### config.mk
export PLATFORM = ihp-sg13g2
export DESIGN_NAME = piso_transmitter
export DESIGN_NICKNAME = d
export VERILOG_FILES = /design/src/rtl/piso_transmitter.sv
export SDC_FILE = /design/constraint.sdc
export NUM_CORES = 1
export LEC_CHECK = 0
export ABC_AREA = 1
export BUFFER_PORTS_ARGS = -buffer_cell sg13g2_buf_2
export CELL_PAD_IN_SITES_DETAIL_PLACEMENT = 1
export CELL_PAD_IN_SITES_GLOBAL_PLACEMENT = 2
export CORE_AREA = 20 20 84 87
export CTS_BUF_LIST = sg13g2_buf_4 sg13g2_buf_8
export DETAILED_ROUTE_END_ITERATION = 16
export DIE_AREA = 0 0 104 107
export PLACE_DENSITY_LB_ADDON = 0.1
export SLEW_MARGIN = 25
export SYNTH_ARGS = -nofsm -noshare
export SYNTH_HDL_FRONTEND = slang
export SYNTH_SLANG_ARGS = --single-unit
### constraint.sdc
create_clock -name clk -period 1.3 [get_ports clk]
set_clock_uncertainty 0.2 [all_clocks]
set_input_delay 0.065 -clock clk [delete_from_list [all_inputs] [get_ports clk]]
set_output_delay 0.065 -clock clk [all_outputs]
set_load 0.05 [all_outputs]
### src/rtl/piso_transmitter.sv
// Parallel-in serial-out transmitter: captures a WIDTH-bit word on start and
// shifts it out LSB first, one bit per clock, followed by a one-cycle done pulse.
// All outputs come straight from flops, so no input reaches an output in the
// same cycle.
module piso_transmitter #(
    parameter int unsigned WIDTH = 8
) (
    input  logic             clk,
    input  logic             rst,
    input  logic             start,
    input  logic [WIDTH-1:0] din,
    output logic             ready,
    output logic             sout,
    output logic             sout_valid,
    output logic             last,
    output logic             done
);

    // Counter holds the index of the bit currently on sout (0..WIDTH-1).
    localparam int unsigned CntW = (WIDTH > 1) ? $clog2(WIDTH) : 1;
    localparam logic [CntW-1:0] LastIdx = CntW'(WIDTH - 1);

    typedef enum logic [1:0] {
        StIdle,
        StShift,
        StDone
    } state_e;

    state_e           state_q, state_d;
    logic [WIDTH-1:0] shreg_q, shreg_d;
    logic [CntW-1:0]  cnt_q, cnt_d;
    logic             ready_q, ready_d;
    logic             sout_q, sout_d;
    logic             valid_q, valid_d;
    logic             last_q, last_d;
    logic             done_q, done_d;
    logic [CntW-1:0]  cnt_inc;

    // Only used where cnt_q < LastIdx, so the increment never wraps.
    assign cnt_inc = cnt_q + 1'b1;

    // Next-state and next-output decode; outputs are computed one cycle ahead
    // so they can be registered.
    always_comb begin
        state_d = state_q;
        shreg_d = shreg_q;
        cnt_d   = cnt_q;
        ready_d = ready_q;
        sout_d  = sout_q;
        valid_d = valid_q;
        last_d  = last_q;
        done_d  = done_q;

        unique case (state_q)
            StIdle: begin
                ready_d = 1'b1;
                sout_d  = 1'b0;
                valid_d = 1'b0;
                last_d  = 1'b0;
                done_d  = 1'b0;
                if (start) begin
                    state_d = StShift;
                    shreg_d = din;
                    cnt_d   = '0;
                    ready_d = 1'b0;
                    // Bit 0 goes out in the cycle right after acceptance.
                    sout_d  = din[0];
                    valid_d = 1'b1;
                    last_d  = 1'b0;
                end
            end

            StShift: begin
                ready_d = 1'b0;
                if (cnt_q == LastIdx) begin
                    state_d = StDone;
                    shreg_d = '0;
                    sout_d  = 1'b0;
                    valid_d = 1'b0;
                    last_d  = 1'b0;
                    done_d  = 1'b1;
                end else begin
                    cnt_d   = cnt_inc;
                    // shreg_q[0] is already on sout; bit 1 is the next one out.
                    shreg_d = shreg_q >> 1;
                    sout_d  = shreg_q[1];
                    valid_d = 1'b1;
                    last_d  = (cnt_inc == LastIdx);
                end
            end

            StDone: begin
                state_d = StIdle;
                cnt_d   = '0;
                ready_d = 1'b1;
                sout_d  = 1'b0;
                valid_d = 1'b0;
                last_d  = 1'b0;
                done_d  = 1'b0;
            end

            default: begin
                state_d = StIdle;
                shreg_d = '0;
                cnt_d   = '0;
                ready_d = 1'b1;
                sout_d  = 1'b0;
                valid_d = 1'b0;
                last_d  = 1'b0;
                done_d  = 1'b0;
            end
        endcase
    end

    // State, datapath and output registers with asynchronous reset.
    always_ff @(posedge clk or posedge rst) begin
        if (rst) begin
            state_q <= StIdle;
            shreg_q <= '0;
            cnt_q   <= '0;
            ready_q <= 1'b1;
            sout_q  <= 1'b0;
            valid_q <= 1'b0;
            last_q  <= 1'b0;
            done_q  <= 1'b0;
        end else begin
            state_q <= state_d;
            shreg_q <= shreg_d;
            cnt_q   <= cnt_d;
            ready_q <= ready_d;
            sout_q  <= sout_d;
            valid_q <= valid_d;
            last_q  <= last_d;
            done_q  <= done_d;
        end
    end

    assign ready      = ready_q;
    assign sout       = sout_q;
    assign sout_valid = valid_q;
    assign last       = last_q;
    assign done       = done_q;

endmodule

Yosys cells after proc, flatten, opt, wreduce, memory -nomap -nowiden:

Index checks and enable logic that the tools add are counted.
W data, S select, Z words.

* add/sub/neg operators: 1
* equal/unequal tests: 7
* muxes and demuxes: 21
* bitwise gates (word level): 1
* reduce and logical (&&, ||, !) cells: 4

Operator list (count)
* $pmux W8 S3: 1
* $mux W1: 9
* $mux W8: 1
* $mux W7: 1
* $eq A3 B3 Y1 const B: 2
* $mux W3: 2
* $ne A2 B2 Y1 const B: 3
* $pmux W1 S2: 3
* $pmux W3 S2: 1
* $reduce_and A2 Y1: 3
* $mux W2: 2
* $pmux W2 S2: 1
* $add A3 B1 Y3 const B: 1
* $eq A2 B1 Y1 const B: 1
* $eq A2 B2 Y1 const B: 1
* $logic_not A2 Y1: 1
* $not A1 Y1: 1

* register bits: 18
* word-level logic and storage cells: 42

Longest topological paths before layout:

* depth in word-level cells: 4
* mapped depth: 6
* depth with buffers taken out: 6

Least setup slack after synthesis:

Ideal clock, no wire load.

* path type: register to register
* start: register state_q[0]
* end: register cnt_q[1]
* setup time: 0.119 ns
* data arrival time: 0.625 ns
* setup slack: 0.357 ns
* stages on the path, launching flop included: 7
* buffers on the path: 0
* clock period less this slack: 0.943 ns
* cells stage by stage: dfrbpq_1 > inv_4 > nor2_2 > nand2_2 > nand2_1 > nand2_1 > nand2_1

* longest elaborated chain between the ends: 3

Ends and longest elaborated chain
* start, declared: line 29 `state_e state_q, state_d;`
* start signal, assigned: line 118 `state_q <= StIdle;`
* start signal, assigned: line 127 `state_q <= state_d;`
* $eq A2 B1 Y1 or $logic_not A2 Y1 (tied branches): line 54 `unique case (state_q)`
* $ne A2 B2 Y1 (no line)
* $reduce_and A2 Y1 (no line)
* end signal, assigned: line 129 `cnt_q <= cnt_d;`
* end, declared: line 31 `logic [CntW-1:0] cnt_q, cnt_d;`

Parallel ways exist; a longest one is shown, timed or not.
A chain may end at the register's enable or synchronous reset.

Worst setup path after layout:

* start: register state_q[0]
* end: register sout_q, in the netlist sout

* longest elaborated chain between the ends: 2

Ends and longest elaborated chain
* $eq A2 B1 Y1 or $logic_not A2 Y1 (tied branches): line 54
* $pmux W1 S2 *: line 54
* named net sout_d: line 33 `logic sout_q, sout_d;`
* end signal, assigned: line 131 `sout_q <= sout_d;`
* end, declared: line 33

Mark *: on every way through the listed nets, which the timed path passes. The rest lies on a longest branch.

==> out/results.txt <==
The number of slew-limit violations in the final report is 0, and the post-detailed-route DRC marker count is 0. STA classifies the critical path endpoint as a flip-flop. The number of max-fanout violations in the final report came out at 0. Cell with the most instances after synthesis: dfrbpq_1. The share of the synthesized area in the top cell type was 59.9%. For this run, the detailed router's first-pass iteration total came to 3. On the worst path, the slowest cell contributes a delay of 0.40 ns.

The critical path arrival is 1.05 ns. The largest voltage drop on the vdd net came out at 0.00590 V. The tools report the startpoint of the lowest-slack register-to-register path as state_q[0].

The worst hold path terminates at done. Once the floorplan was initialized, standard cells occupied 33.9% of the core. The cell accounting for the most synthesized area is dfrbpq_1. Die outline width: 104 µm. The run gives 1 as the number of synthesis warnings.

Counting cells, the worst reg-to-reg path comes to 4. A synthesized cell averages 16.7 µm². For the worst-skew pair, the clock arrives at the later sink with an insertion delay of 0.18 ns.

Setup repair after global routing left no endpoint under its margin. Entering global routing, the biggest net connects 9 pins. The most used flip-flop cell after synthesis is dfrbpq_1. Synthesis produced a netlist with a net count of 94. The per-cell routed wire length was 21.9 µm. The detailed router placed 651 vias in this run.

TritonCTS built the clock tree. The worst setup path is launched from a flip-flop. In the detailed route, the total length drawn on Metal3 is 1.23 mm. The tightest min-delay check is of the flip-flop to flip-flop type. The floorplan step set the die height to 107 µm. Hold timing on the final database bottoms out at a slack of 0.0944 ns. The synthesized area came out at 1390 µm².

The startpoint-to-endpoint class of the critical path was flip-flop to flip-flop. The tools report the global-route usage over all layers as 3.82%. The via-per-instance ratio works out to 5.34. CTS built an H-tree with a depth of 2.

The power density over cell area is 1040 nW/µm². The worst pin sits at a relative slew slack of 90.6%. The setup check on the worst reg-to-reg path leaves a slack of 0.11 ns.

Synthesis-stage register bit count: 17. The final layout contains 132 nets. The run finished with clean final reports. After detailed routing, the total wire length is 2.67 mm.

The number of global-route vias before repair is 733, and the final weighted congestion in routability-driven placement is 0.474. The reg-to-reg endpoint was sout. The floorplan step defined a die boundary enclosing 11100 µm². The worst path in the final design needs a cycle of 1.19 ns, including I/O delays and setup. Of the available clock period, the critical path in the final layout requires 91.7%. For the pin with the worst max-slew slack, the measured transition is 0.237 ns. The commonest cells after synthesis are dfrbpq_1 (17), inv_1 (11), nand3_1 (10), o21ai_1 (10), a21oi_1 (8). Data on the critical path is required at its endpoint by 1.15 ns.

The number of violations of the max-capacitance limit was 0; the final HPWL from detailed placement was 2.03 mm. CTS saw 17 sinks. The worst-path maximum fanout was 4. The number of inserted diodes came out at 0.

Sorting the synthesized cells by area gives the leading types as dfrbpq_1 (60%), nand3_1 (6.5%), o21ai_1 (6.5%). Input and output buffers added on the ports amount to 15. The run gives 16 as the number of unique standard cell types used by synthesis. The tools report the hold path startpoint as done. The core region is 4100 µm².

Traced cell by cell, the critical path runs through nor2_2 > nand3_1 > dlygate4sd3_1 > o21ai_1. The hold violation count in the final report is 0. In this run the core area contains 17 standard-cell rows. The total overflow left after global routing is 0. The logs give 142 nW for the cell leakage power and 0 for the final setup violation count. The detailed-routing wirelength on Metal2 was 1.44 mm; the ratio of cells with drive above 1 in the final layout was 23.8%. Sequential cells were found to cover 59.9% of the synthesized design area. The number of cells traversed by the worst hold path was 2. The remaining antenna violation count after routing is 0. The clock passes through at most 2 buffers. For this design, the slowest cell found on the critical path is dlygate4sd3_1. For the final routed database, the setup TNS stands at 0 ns. Summed over all nets, wire length on Metal4 after detailed routing comes to 12 µm.

The number of antenna violations at the first check in global routing is 0. Synthesis produced a netlist whose cell count is 83. The logs give 4.34 mm for the first-pass GRT wire length and 74 for the number of DRC violations after detailed-routing iteration 0.

The tools report the root buffer cell as buf_4. For the count of inserted tapcells, the log shows 0. Relative to the synthesized area, the layout overhead comes to 32.6%. The clock-pin slew on the worst setup and hold paths works out to 0.04 ns.

The maximum achievable frequency was 0.839 GHz; the number of buffers inserted during clock tree synthesis was 5. The run gives 16 as the number of top-level pins.
-- report_power, final --
group          switching [W]  internal (W)  total [W]
Clock               0.000123      0.000148   0.000271
Sequential         0.0000823       0.00101    0.00109
Combinational       0.000358      0.000203   0.000561
-- area by class of cell --
class                   count  area (µm²)
clock buffers               5        72.6
repair buffers             32         368
inverters                  13        78.0
clock inverters             3        16.3
flip-flops and latches     17         833
multi-input cells          52         475
fillers                   291        2260
-- worst max path at each step --
| stage | start | end | slack [ns] | depth (start not counted) |
|---|---|---|---|---|
| finish | state_q[0] | sout | 0.11 | 4 |
| global route | state_q[0] | cnt_q[1] | 0.05 | 7 |
| CTS | state_q[0] | sout | 0.04 | 4 |
| detailed placement | state_q[0] | cnt_q[1] | 0.17 | 7 |
| global placement | state_q[0] | cnt_q[1] | 0.21 | 7 |
| floorplan | state_q[0] | cnt_q[1] | 0.36 | 6 |
-- layout by cell type, fill, tap and decap left out, types with 2 or more instances in the layout --
| master | n |
|---|---|
| nor2_2 | 2 |
| nand2_1 | 7 |
| a21oi_1 | 8 |
| buf_2 | 15 |
| buf_1 | 5 |
| o21ai_1 | 10 |
| dfrbpq_1 | 17 |
| buf_4 | 5 |
| inv_1 | 14 |
| dlygate4sd3_1 | 12 |
| a22oi_1 | 2 |
| nand3_1 | 10 |
| nand2_2 | 4 |
| nor2_1 | 6 |
-- state kept, by name (all words and copies together), names as in the netlist --
name	flops
state_q	2
done	1
sout	1
shreg_q	7
cnt_q	3
ready	1
last	1
sout_valid	1
-- layer usage --
| layer | GRT usage (%) | part of all wire (%) | vias to the layer above |
|---|---|---|---|
| Metal1 | - | - | 365 |
| Metal2 | 9.94 | 54 | 284 |
| Metal3 | 5.94 | 46 | 2 |
| Metal4 | 0 | 0.45 | 0 |
| Metal5 | 0 | 0 | - |
-- what timing repair did --
action | 4_1_cts | 5_1_grt
setup buffers | 0 | 0
hold endpoints to repair | 11 | 0
gates resized for setup | 0 | 1
hold buffers | 12 | 0
endpoints found under the setup margin | 0 | 2
-- worst max-delay path: cells and delay by family (launching register included) --
family | cells | cell delay (ns)
flip-flops | 1 | 0.23
AO/OA/AOI/OAI | 1 | 0.04
buffers and inverters | 1 | 0.40
AND/OR/NAND/NOR | 2 | 0.20
-- per-stage QoR --
step | instance area (µm²) | util [%] | worst slack [ns] | instances | total power [W]
2_1_floorplan | 1390 | - | 0.357 | 83 | 0.00147
3_3_place_gp | 1550 | 37.9 | 0.212 | 102 | 0.00163
3_5_place_dp | 1550 | 37.9 | 0.171 | 102 | 0.00164
4_1_cts | 1840 | 44.8 | 0.0384 | 122 | 0.00194
5_1_grt | 1840 | 44.9 | 0.0475 | 122 | 0.00204
6_report | 1840 | 44.9 | 0.109 | 122 | 0.00192
-- cells by family (layout without fill, tap and decap cells) --
kind of cell | Yosys count | count (layout) | synth area share, %
compound gates | 20 | 20 | 13.3
buf+inv | 14 | 53 | 6.14
flops | 17 | 17 | 59.9
simple gates | 32 | 32 | 20.6
No activity file was read; power rests on OpenSTA's default activity.
